`src/rtl/bf16_pack_fifo.sv`:
```
// Packs bfloat16 result fields into {sign, exponent, mantissa} words and buffers
// them in a small FIFO with a sticky overflow flag for words dropped while full.
module bf16_pack_fifo #(
   parameter int MAN_WIDTH = 7,
   parameter int EXP_WIDTH = 8,
   parameter int DEPTH     = 4
) (
   input  logic                           clk,
   input  logic                           rst,
   input  logic                           valid_i,
   input  logic                           sgn_i,
   input  logic [EXP_WIDTH-1:0]           exp_i,
   input  logic [MAN_WIDTH-1:0]           mantissa_i,
   input  logic                           ready_i,
   output logic                           valid_o,
   output logic [EXP_WIDTH+MAN_WIDTH:0]   data_o,
   output logic [$clog2(DEPTH):0]         count_o,
   output logic                           full_o,
   output logic                           ovf_o
);

   localparam int W  = 1 + EXP_WIDTH + MAN_WIDTH;
   localparam int AW = $clog2(DEPTH);
   localparam int CW = AW + 1;
   localparam logic [CW-1:0] FULL_CNT = CW'(DEPTH);

   logic [W-1:0]    mem [DEPTH];
   logic [AW-1:0]   wr_ptr;
   logic [AW-1:0]   rd_ptr;
   logic [CW-1:0]   count;
   logic            ovf;
   logic            push;
   logic            pop;
   logic [W-1:0]    packed_word;

   // Handshake: a word leaves on a rising edge where valid_o && ready_i; an
   // incoming word is taken whenever there is room or a pop frees a slot in the
   // same cycle, otherwise it is dropped and ovf_o latches high until reset.
   always_comb begin
      pop  = (count != '0) && ready_i;
      push = valid_i && ((count != FULL_CNT) || pop);
   end

   // Zero exponent means denormal: flush the fraction to get a signed zero.
   always_comb begin
      packed_word = {sgn_i, exp_i, mantissa_i};
      if (exp_i == '0)
         packed_word[MAN_WIDTH-1:0] = '0;
   end

   always_ff @(posedge clk) begin
      if (push)
         mem[wr_ptr] <= packed_word;
   end

   // Pointers wrap naturally because DEPTH is a power of two.
   always_ff @(posedge clk or negedge rst) begin
      if (!rst) begin
         wr_ptr <= '0;
         rd_ptr <= '0;
         count  <= '0;
         ovf    <= 1'b0;
      end else begin
         if (push)
            wr_ptr <= wr_ptr + AW'(1);
         if (pop)
            rd_ptr <= rd_ptr + AW'(1);
         if (push && !pop)
            count <= count + CW'(1);
         else if (pop && !push)
            count <= count - CW'(1);
         if (valid_i && !push)
            ovf <= 1'b1;
      end
   end

   always_comb begin
      valid_o = (count != '0);
      full_o  = (count == FULL_CNT);
      count_o = count;
      ovf_o   = ovf;
      data_o  = valid_o ? mem[rd_ptr] : '0;
   end

endmodule

```
`config.mk`:
```
export PLATFORM = asap7
export DESIGN_NAME = bf16_pack_fifo
export DESIGN_NICKNAME = d
export VERILOG_FILES = /design/src/rtl/bf16_pack_fifo.sv
export SDC_FILE = /design/constraint.sdc
export NUM_CORES = 1
export LEC_CHECK = 0
export BUFFER_PORTS_ARGS = -buffer_cell BUFx2_ASAP7_75t_R
export CORE_ASPECT_RATIO = 1.75
export CORE_UTILIZATION = 50
export CORNER = BC
export DETAILED_ROUTE_END_ITERATION = 8
export PLACE_DENSITY = 0.74
export REMOVE_ABC_BUFFERS = 1
export SLEW_MARGIN = 20
export SYNTH_ARGS = -nofsm -noshare
export SYNTH_HDL_FRONTEND = slang
export SYNTH_SLANG_ARGS = --single-unit
```
`constraint.sdc`:
```
# times in ps, capacitances in fF
create_clock -name clk -period 180 [get_ports clk]
set_clock_uncertainty 20 [all_clocks]
set_input_delay 36 -clock clk [delete_from_list [all_inputs] [get_ports clk]]
set_output_delay 36 -clock clk [all_outputs]
set_load 0.5 [all_outputs]
```
### Word-level counts from Yosys, hierarchy flattened

Memories as Yosys holds them, arrays and structs flattened.
Cells that the tools add are included.

* add/subtract/negate cells: 4
* eq/ne operators: 2
* mux-type cells: 6
* reduce and logical (&&, ||, !) cells: 11

Operator list (number)
* $mux W16: 1
* $logic_not A8 Y1: 1
* $mux W7: 1
* $mux W3: 2
* $logic_and A1 B1 Y1: 5
* $add A2 B1 Y2 const B: 2
* $add A3 B1 Y3 const B: 1
* $eq A3 B3 Y1 const B: 1
* $ne A3 B3 Y1 const B: 1
* $reduce_bool A3 Y1: 1
* $sub A3 B1 Y3 const B: 1
* $logic_not A1 Y1: 2
* $mux W1: 2
* $reduce_bool A2 Y1: 1
* $logic_or A1 B1 Y1: 1

* bits in registers: 8
* RAM bits: 64
* input bits: 20
* output and inout bits: 22
* word-level logic and storage cells: 28
* memories kept: 1

Memories
* mem: depth 4, width 16, rd ports 1, clocked after Yosys merged registers in 0, write ports 1, line 27 `logic [W-1:0] mem [DEPTH];`

### Logic depth before layout (Yosys ltp)

Gate-level depths: netlist of the first run.

* word-level depth: 8
* mapped depth: 7
* depth with buffers taken out: 4

### Worst setup path after synthesis of the first run

No wires, ideal clock.

* path type: register to output
* from: reg count[0], in the netlist count_o[0]
* to: out data_o[10]
* arrival: 147.2 ps
* data required time: 124.0 ps
* slack: -23.2 ps
* cell stages (with the launch flop): 6
* path buffers: 2
* cells stage by stage: DFFASRHQNx1 NAND2x2 OR2x2 BUFx6f BUFx3 OA21x2

* cells in the longest elaborated chain, start to end: 2

Ends and longest elaborated chain
* from (decl): line 30 `logic [CW-1:0] count;`
* from (signal assigned): line 69 `count <= count + CW'(1);`
* from (signal assigned): line 71 `count <= count - CW'(1);`
* $reduce_bool A3 Y1: line 78 `valid_o = (count != '0);`
* net valid_o: line 15 `output logic valid_o,`
* $mux W16: line 82 `data_o = valid_o ? mem[rd_ptr] : '0;`
* to (decl): line 16 `output logic [EXP_WIDTH+MAN_WIDTH:0] data_o,`

The timed path passes the listed nets, and every way through them passes these cells.

### Worst setup path in the final report of the first run

* from: reg rd_ptr[0]
* to: out data_o[8]

* cells in the longest elaborated chain, start to end: 2

Ends and longest elaborated chain
* from (decl): line 29 `logic [AW-1:0] rd_ptr;`
* from (signal assigned): line 67 `rd_ptr <= rd_ptr + AW'(1);`
* $mem_v2 Z4 W16
* $mux W16: line 82

No other way between the ends.

==> results_dict.tcl, run 1 <==
set metrics [dict create \
    synthToLayoutAreaGrowth_pct 31.6 \
    placementRows 49 \
    post_drt_via_cell_ratio 6.42 \
    drv_slew 0 \
    whs_path_depth 3 \
    grt_use_m3_pct 23.9 \
    synth_top_area_share_pct 36.8 \
    synth_comb_area_leader "compound AO/OA/AOI/OAI gates" \
    switching_share_pct 33.9 \
    timing.fmax_mhz 3970 \
    post-route-min-period_ps 252 \
    holdPathEnd "count_o[0]" \
    seq_area_frac_synth_pct 42.8 \
    r2r_cells 9 \
    yosys_warnings 1 \
    crit_chain "INVx2, BUFx6f, NAND2x1, OA211x2, OA21x2, BUFx2" \
    finalPower_uw 4050 \
    mappedNetlistArea_sq_um 50.7 \
    clk_latency_ps 47 \
    yosys-top-cells-area "DFFHQNx1 37%, OA211x2 8.3%, NAND2x1 7.1%, AO21x1 6.6%, DFFASRHQNx1 6.0%" \
    wl_per_cell_microns 1.82 \
    avgSynthCellArea_sq_um 0.133 \
    ys_seq_elements 72 \
    synth_top_cells_by_count "64 x DFFHQNx1, 41 x INVx1, 41 x NAND2x1" \
    critPathMaxStageDelay_ps 50 \
    grt-ovfl-total 0 \
    p_comb_share_pct 54.1 \
    pwr-share-clk_pct 12.3 \
    drive_gt1_share_pct 47.8 \
    synth-simple-area-share_pct 18.8 \
    dieHeight_microns 15.3 \
    path_clk_slew_ps 18 \
    ir_worst_vdd_mv 12.3 \
    synthArstFlopShare_pct 11.1 \
    hp-class "in2reg" \
    required_ps 124 \
    routed_wl_microns 1110 \
    die_w_microns 9.61 \
    fin_ws_ps -71.7 \
    place_ws_ps -18.2 \
    crit_slowest_cell "DFFASRHQNx1" \
    cts_tree "done" \
    numClockSinks 72 \
    violations "negative setup slack" \
    worst_pin_slew_ps 48.1 \
    coreArea_sq_um 100 \
    r2r-start "count_o[1]" \
    gp_congestion 0.554 \
    busiest_layer "M3" \
    cp_top_family "flip-flops" \
    ant_nets 0 \
    drc 0 \
    crit_fanout 14 \
    synth_xor_area_share_pct 1.29 \
    final-setup-viol-count 87 \
    outcome "finished, violations left" \
    use_m2_pct 16.8 \
    nNetsFinal 523 \
    synth_compound_area_share_pct 26.9 \
    yosys.area.top_type "DFFHQNx1" \
    netlist_instances 380 \
    finalHoldViolations 0 \
    synth_ff_type "DFFHQNx1" \
    cp.arrival_ps 196 \
    leakagePower_uw 0.0413 \
    die-area_sq_um 147 \
    yosysUniqueCellTypes 30 \
    r2r_setup_slack_ps -41 \
    path_class "reg2out" \
    io_buffers 41 \
    seq_power_share_pct 33.6 \
    grt_use_total_pct 9.64 \
    rsz0062_at_grt "yes" \
    drt_pass1_iterations 4 \
    timing.rr.end "mem[3][0]" \
    grt_use_m4_pct 2.09 \
    p_sw_uw 1370 \
    dr_total_vias 3893 \
    synth_most_common_cell "DFFHQNx1" \
    start_util_pct 50.7 \
    synthAdderAreaFrac_pct 0 \
    fill_cells 519 \
    period_share_pct 140 \
    first_iter_violations 67 \
    cts_buffers 9 \
    max_slew_margin_pct 85.0 \
    worst_setup_path_end_kind "output pin" \
    grt_pass1_wl_microns 1740 \
    hpwl_microns 744 \
    cts_buffer_depth 2 \
    grt_max_degree 33 \
    h-tree-depth 3 \
    maxCapViolCount 0 \
    grt_pass1_vias 3737 \
    pin_count 42 \
    min-delay-start "valid_i" \
    root_buffer "BUFx4" \
    worst-path-buf-inv 3 \
    startpoint_type "flip-flop" \
    internal_power_uw 2680 \
    diodes 0 \
    power_density_nw_per_um2 60800 \
]
worst reg2reg max path, delay by kind of cell, from the launching register on:
family	cells	stage delay, ps
compound gates	2	40
buf+inv	6	89
flops	1	51
simple gates	1	10
kinds of logic after synthesis:
family | after synthesis
compound gates | 125
xor+xnor | 4
buf+inv | 73
flops | 72
other cells | 1
simple gates | 105
timing repair:
item / CTS / global route
gates resized for setup: 54 / 15
hold endpoints to repair: 65 / 1
hold buffers: 33 / 1
endpoints found under the setup margin: 80 / 88
gates cloned: 8 / 0
pin swaps: 34 / 7
setup buffers: 7 / 1
placed cells by master (no fill, tap or decap), types with 2 or more instances in the layout:
master / count
AO32x1: 14
INVx2: 3
AOI21x1: 3
BUFx4f: 2
OR2x6: 2
OR4x1: 5
NOR2x1: 6
NOR2x2: 17
XNOR2x2: 2
BUFx6f: 25
DFFHQNx1: 64
NAND2x1: 41
AND3x1: 21
OA211x2: 36
INVx1: 39
BUFx3: 49
OAI22x1: 14
INVx5: 3
OA21x2: 19
BUFx2: 58
AO21x1: 38
OR2x2: 2
BUFx4: 9
INVx3: 2
TIEHIx1: 8
DFFASRHQNx1: 8
NAND2x2: 4
OR3x1: 2
AND2x2: 3
layout make-up:
cell class	instances	area, sq um	area share (%)
Multi-Input combinational cell	235	25.2	37.8
Sequential cell	72	21.7	32.5
Tap cell	98	2.86	4.29
Clock inverter	4	0.379	0.569
Clock buffer	12	1.71	2.56
Timing Repair Buffer	134	12.5	18.8
Inverter	43	1.95	2.93
Tie cell	8	0.350	0.525
worst max path at each step:
stage | start | to | depth (start not counted)
6_report | rd_ptr[0] | data_o[8] | 6
5_1_grt | rd_ptr[0] | data_o[8] | 6
4_1_cts | rd_ptr[0] | data_o[8] | 6
3_5_place_dp | rd_ptr[0] | data_o[7] | 6
3_3_place_gp | rd_ptr[0] | data_o[8] | 6
2_1_floorplan | rd_ptr[0] | data_o[0] | 4
registers in the layout (all words and copies together), names as in the netlist:
register / flops
mem: 64
count_o: 3
rd_ptr: 2
wr_ptr: 2
ovf_o: 1
routing by layer:
metal,up-vias,wire (microns),part of all wire [%]
M7,-,0,0
M6,0,0,0
M5,0,35,3.2
M4,43,88,8.0
M3,205,662,60
M2,2095,319,29
M1,1550,-,-
power by group through the flow:
stage	Sequential, uW	Combinational [uW]	Clock [uW]
final	1360	2190	497
after global routing	1380	2280	518
after CTS	1340	2150	500
after detailed placement	1370	1910	0
after global placement	1360	1890	0
after floorplan	1430	1230	0
metrics by stage:
step	instance area [sq um]	hold WS, ps	util (%)	setup TNS (ps)	instances
detailed placement	58.4	16.1	58.4	-731	541
global route	66.7	1.37	66.6	-3391	606
finish	66.7	2.69	66.6	-2982	606
floorplan	47.8	-0.903	-	-3750	357
global placement	58.4	15.3	58.4	-680	541
CTS	65.6	0.0724	65.6	-2186	604
Power figures use the tool's default switching activity.
==> run 2: changes to the inputs <==
--- a/config.mk
+++ b/config.mk
@@ -7,9 +7,12 @@
 export LEC_CHECK = 0
 export BUFFER_PORTS_ARGS = -buffer_cell BUFx2_ASAP7_75t_R
+export CELL_PAD_IN_SITES_DETAIL_PLACEMENT = 0
+export CELL_PAD_IN_SITES_GLOBAL_PLACEMENT = 1
 export CORE_ASPECT_RATIO = 1.75
-export CORE_UTILIZATION = 50
+export CORE_UTILIZATION = 42
 export CORNER = BC
+export CTS_CLUSTER_DIAMETER = 50
 export DETAILED_ROUTE_END_ITERATION = 8
-export PLACE_DENSITY = 0.74
+export PLACE_DENSITY_LB_ADDON = 0.1
 export REMOVE_ABC_BUFFERS = 1
 export SLEW_MARGIN = 20
--- a/constraint.sdc
+++ b/constraint.sdc
@@ -4,3 +4,3 @@
 set_input_delay 36 -clock clk [delete_from_list [all_inputs] [get_ports clk]]
 set_output_delay 36 -clock clk [all_outputs]
-set_load 0.5 [all_outputs]
+set_load 2 [all_outputs]
==> run 2 against run 1 <==
The flow still finishes with violations (negative setup slack). Clock-buffer cell count did not move. Fmax fell by 1.9%. Cell count rose by 0.99%. Global-route usage fell by 1.2 points. Wire length rose by 6.2%. Worst setup slack got worse by 4.9 ps. Sequential share of layout area rose by 0.064 points. Flip-flop and latch count did not move. Die area rose by 16%. Worst hold slack got worse by 0.19 ps. Critical path type unchanged. Critical endpoint is now data_o[1]. Largest power group unchanged.
==> results_dict.tcl, run 2 (synthesis gave the netlist of run 1 again) <==
set metrics [dict create \
    regArea_sq_um 21.7 \
    ant_nets 0 \
    post-route-min-period_ps 257 \
    path_clk_slew_ps 17 \
    top_layer "M5" \
    grt-ovfl-total 0 \
    die-area_sq_um 170 \
    coreArea_sq_um 118 \
    cp-startpoint "rd_ptr[0]" \
    fill_cells 646 \
    timing.fmax_mhz 3900 \
    synthToLayoutAreaGrowth_pct 31.3 \
    route.m4.wl_microns 64 \
    violations "negative setup slack" \
    diodes 0 \
    cts_tree "done" \
    layout_common_cells "64 x DFFHQNx1, 51 x BUFx3, 51 x BUFx2, 41 x NAND2x1, 39 x INVx1" \
    start_util_pct 42.9 \
    rsz0062_at_grt "yes" \
    m2Wirelength_microns 399 \
    finalPower_uw 4060 \
    wl_per_cell_microns 1.92 \
    gp_congestion 0.536 \
    holdWs_ps 2.50 \
    min-delay-start "ready_i" \
    power_density_nw_per_um2 61100 \
    grt_max_degree 33 \
    finalNonFillerCells 612 \
    top_register "mem" \
    dr_wl_m3_microns 675 \
    drc 0 \
    drv_slew 0 \
    numClockSinks 72 \
    dieHeight_microns 16.5 \
    dr_total_vias 3877 \
    first_iter_violations 57 \
    largest_reg_flops 64 \
    root_buffer "BUFx4" \
    r2r-start "count_o[0]" \
    crit_fanout 32 \
    path_class "reg2out" \
    required_ps 124 \
    ir_worst_vdd_mv 10.5 \
    hp-class "in2reg" \
    fin_ws_ps -76.6 \
    grt_use_total_pct 8.43 \
    final_common_cell "DFFHQNx1" \
    final_core_util_pct 56.3 \
    worst_setup_path_end_kind "output pin" \
    multi_input_area_sq_um 25.0 \
    placedCellCount 551 \
    placementRows 53 \
    setup_tns_ps -2279 \
    nNetsFinal 521 \
    outcome "finished, violations left" \
    io_buffers 41 \
    drt_pass1_iterations 4 \
    routed_wl_microns 1170 \
    cts_buffer_depth 2 \
    maxCapViolCount 0 \
    finalHoldViolations 0 \
    clk_latency_ps 47 \
    grt_pass1_vias 3730 \
    drive_gt1_share_pct 47.0 \
    post_drt_via_cell_ratio 6.33 \
    worst_pin_slew_ps 50.4 \
    cts_buffers 9 \
    grt_pass1_wl_microns 1780 \
    crit_slowest_cell "DFFASRHQNx1" \
    period_share_pct 143 \
    crit_chain "BUFx10, NAND2x1, OA211x2, OA21x2, BUFx3" \
    startpoint_type "flip-flop" \
    pin_count 42 \
    hpwl_microns 796 \
    critPathMaxStageDelay_ps 49 \
    final-setup-viol-count 87 \
    max_slew_margin_pct 84.2 \
    h-tree-depth 3 \
    leakagePower_uw 0.0410 \
    cp.arrival_ps 201 \
    die_w_microns 10.3 \
]
-- run 2: changes by cell type in the layout (fill, tap and decap cells not counted), sizes merged --
| cell | delta |
|---|---|
| BUF | -2 |
-- run 2: through the flow --
| step | instance area [sq um] | setup WS (ps) |
|---|---|---|
| 4_1_cts | 64.9 | -72.4 |
| 3_3_place_gp | 58.8 | -22.1 |
| 2_1_floorplan | 47.8 | -130 |
| 5_1_grt | 66.5 | -82.3 |
| 3_5_place_dp | 58.8 | -22.3 |
| 6_report | 66.5 | -76.6 |
-- run 2: routing by layer --
metal	global-route usage (%)	vias up
M7	0	-
M1	-	1545
M3	20.6	146
M5	2.53	0
M6	0	0
M4	2.26	35
M2	15.0	2151
-- run 2: report_power, final --
| part | total [uW] | switching (uW) | internal (uW) |
|---|---|---|---|
| Combinational | 2270 | 1010 | 1260 |
| Clock | 442 | 224 | 218 |
| Sequential | 1350 | 203 | 1150 |
| Total | 4060 | 1430 | 2630 |
-- run 2: cell type report --
cell class              count  area share (%)
clock buffers              12            2.26
well taps                 106            4.65
inverters                  43            2.94
flip-flops and latches     72            32.6
multi-input cells         235            37.5
repair buffers            132            19.0
clock inverters             4           0.438
tie cells                   8           0.526
-- run 2: critical path: cells and delay by family (launching register included) --
family	cells	cell delay (ps)
AO/OA/AOI/OAI	2	44
buffers and inverters	2	39
AND/OR/NAND/NOR	1	8
flip-flops	1	49
-- run 2: repair_timing --
item	CTS	global route
cloned	4	2
resized for setup	49	27
setup endpoints to repair	85	89
hold endpoints to repair	58	0
hold buffers	31	0
pin swaps	8	38
setup buffers	8	4
-- run 2: path summary, 6_finish.rpt --
path | end | slack (ps) | cells past startpoint
setup / recovery | data_o[1] | -77 | 5
hold / removal | rd_ptr[0] | 2 | 4
setup reg to reg | mem[3][14] | -25 | 8
hold reg to reg | mem[3][3] | 15 | 1
max in group asynchronous | wr_ptr[0] | 115 | 5
min in group asynchronous | ovf_o | 10 | 5
==> run 3: changes to the inputs <==
- ABC_AREA: unset -> 1
- clock period: 180 -> 220 ps (I/O delays scaled with it)
==> run 3 against run 2 <==
The run still ends with negative setup slack unresolved. Worst hold slack better by 1.1 ps. Via count down 3.7%. Register-to-register slack better by 6 ps. Clock-buffer cell count up 2. Flip-flop and latch count unchanged. Wire length up 2.3%. Clock power down 4.8%. Critical endpoint is now data_o[8]. Largest cell class unchanged. Highest routed layer unchanged.
==> results_dict.tcl, run 3 <==
set metrics [dict create \
    path_class "reg2out" \
    synth_compound_area_share_pct 33.0 \
    path_clk_slew_ps 18 \
    synth_most_common_cell "AO21x1" \
    r2r_cells 11 \
    dieHeight_microns 16.6 \
    setup_tns_ps -1104 \
    drc 0 \
    placedCellCount 537 \
    cp_top_family "flip-flops" \
    drive_gt1_share_pct 40.9 \
    synth_comb_area_leader "compound AO/OA/AOI/OAI gates" \
    outcome "finished, violations left" \
    nNetsFinal 514 \
    worst_setup_path_end_kind "output pin" \
    rsz0062_at_grt "yes" \
    fin_ws_ps -40.3 \
    power_density_nw_per_um2 51300 \
    seq_power_share_pct 32.2 \
    synthToLayoutAreaGrowth_pct 34.3 \
    mappedNetlistArea_sq_um 50.9 \
    p_sw_uw 1310 \
    period_share_pct 118 \
    die-area_sq_um 171 \
    synth_top_area_share_pct 36.7 \
    finalPower_uw 3510 \
    p_comb_share_pct 55.8 \
    post-route-min-period_ps 260 \
    synthAdderAreaFrac_pct 0 \
    worst-path-buf-inv 3 \
    pwr-share-clk_pct 12.0 \
    cts_buffers 9 \
    synth-simple-area-share_pct 14.9 \
    violations "negative setup slack" \
    wl_per_cell_microns 1.98 \
    hpwl_microns 689 \
    avgSynthCellArea_sq_um 0.132 \
    numClockSinks 72 \
    critPathMaxStageDelay_ps 52 \
    root_buffer "BUFx4" \
    drt_pass1_iterations 3 \
    synth_top_cells_by_count "86 x AO21x1, 64 x DFFHQNx1, 40 x NAND2x1" \
    ir_worst_vdd_mv 8.71 \
    startpoint_type "flip-flop" \
    cp.arrival_ps 196 \
    ys_seq_elements 72 \
    layout_common_cells "86 x AO21x1, 64 x DFFHQNx1, 44 x BUFx3, 37 x BUFx2, 35 x AOI21x1" \
    crit_fanout 6 \
    worstSetupPathDepth 6 \
    pin_count 42 \
    cts_tree "done" \
    synth_xor_area_share_pct 1.89 \
    yosys-top-cells-area "DFFHQNx1 37%, AO21x1 15%, AOI21x1 8.0%, NAND2x1 6.9%, OAI21x1 6.6%" \
    final_common_cell "AO21x1" \
    cts_buffer_depth 2 \
    clk_latency_ps 47 \
    seq_area_frac_synth_pct 42.6 \
    timing.fmax_mhz 3840 \
    post_drt_via_cell_ratio 6.17 \
    top_register "mem" \
    ant_nets 0 \
    finalNonFillerCells 605 \
    first_iter_violations 54 \
    placementRows 53 \
    yosys_warnings 1 \
    crit_slowest_cell "DFFASRHQNx1" \
    switching_share_pct 37.4 \
    crit_chain "INVx2, BUFx6f, AO21x1, AO21x1, AOI21x1, BUFx3" \
    h-tree-depth 3 \
    synth_ff_type "DFFHQNx1" \
    finalHoldViolations 0 \
    maxCapViolCount 0 \
    final-setup-viol-count 62 \
    coreArea_sq_um 118 \
    gp_congestion 0.513 \
    grt_pass1_wl_microns 1700 \
    yosysUniqueCellTypes 24 \
    holdWs_ps 3.56 \
    synthArstFlopShare_pct 11.1 \
    netlist_instances 385 \
    diodes 0 \
    leakagePower_uw 0.0425 \
    whs_path_depth 4 \
    drv_slew 0 \
    start_util_pct 43.1 \
    dr_total_vias 3733 \
    largest_reg_flops 64 \
    io_buffers 41 \
    cp_common_cell "AO21x1" \
    routed_wl_microns 1200 \
    worst_pin_slew_ps 64.9 \
    max_slew_margin_pct 79.7 \
    yosys.area.top_type "DFFHQNx1" \
    grt_pass1_vias 3470 \
    grt-ovfl-total 0 \
    grt_use_total_pct 7.94 \
    die_w_microns 10.3 \
    hp-class "in2reg" \
    internal_power_uw 2190 \
    grt_max_degree 21 \
    required_ps 156 \
]
-- run 3: cell types whose count changed after synthesis, moves of 6 or more --
cell,before,now
OAI22x1,14,0
AOI21x1,3,35
OAI21x1,0,29
OA211x2,36,0
AO32x1,14,0
BUFx6f,9,2
AND3x1,22,3
BUFx3,8,2
BUFx2,11,17
INVx1,41,35
AO21x1,38,86
-- run 3: metal layers --
metal	track usage, %	wire [microns]	vias to the layer above	part of all wire, %
M2	16.7	460	2080	38
M5	2.65	35	0	2.9
M6	0	0	0	0
M3	16.8	635	138	53
M7	0	0	-	0
M1	-	-	1483	-
M4	2.32	69	32	5.8
-- run 3: layout make-up --
type	instances	area, sq um
inverters	36	1.65
multi-input cells	253	27.6
clock buffers	14	1.97
tie cells	8	0.350
flip-flops and latches	72	21.7
repair buffers	114	11.8
well taps	106	3.09
clock inverters	2	0.175
fillers	670	49.8
-- run 3: cell families after synthesis --
group                     Yosys count
and+or+nand+nor                    79
buffers and inverters              59
AOI/OAI and AO/OA                 168
other                               1
xor gates and xnor gates            6
DFF                                72
-- run 3: worst paths after layout --
path | slack, ps | start | to
min | 4 | sgn_i | mem[2][15]
max reg2reg | -19 | count_o[1] | mem[2][12]
max in group asynchronous | 159 | rst | rd_ptr[1]
min in group asynchronous | 7 | rst | count_o[2]
max | -40 | rd_ptr[1] | data_o[8]
min reg2reg | 15 | mem[2][11] | mem[2][11]
-- run 3: power groups by stage --
| stage | registers, uW | clock network [uW] | logic (uW) |
|---|---|---|---|
| floorplan | 1150 | 0 | 1170 |
| global placement | 1130 | 0 | 1580 |
| detailed placement | 1130 | 0 | 1590 |
| CTS | 1110 | 425 | 1760 |
| global route | 1140 | 439 | 2040 |
| finish | 1130 | 421 | 1960 |
-- run 3: what timing repair did --
item / in CTS / in global routing
hold endpoints to repair: 45 / 0
gates resized for setup: 37 / 70
setup buffers: 8 / 20
setup endpoints to repair: 17 / 63
hold buffers: 13 / 0
pin swaps: 22 / 24
gates cloned: 3 / 11
-- run 3: stage by stage --
| stage | worst slack, ps | utilization, % | instance area (sq um) |
|---|---|---|---|
| after global placement | 7.12 | 48.7 | 57.6 |
| after global routing | -48.0 | 57.8 | 68.4 |
| after floorplan | -105 | - | 49.0 |
| after detailed placement | 5.53 | 48.7 | 57.6 |
| final | -40.3 | 57.8 | 68.4 |
| after CTS | -39.7 | 52.9 | 62.6 |
-- run 3: worst register-to-register path, delay by kind of cell (launching register included) --
kind,cells,stage delay [ps]
flops,1,51
simple gates,4,55
buf+inv,5,82
compound gates,2,22
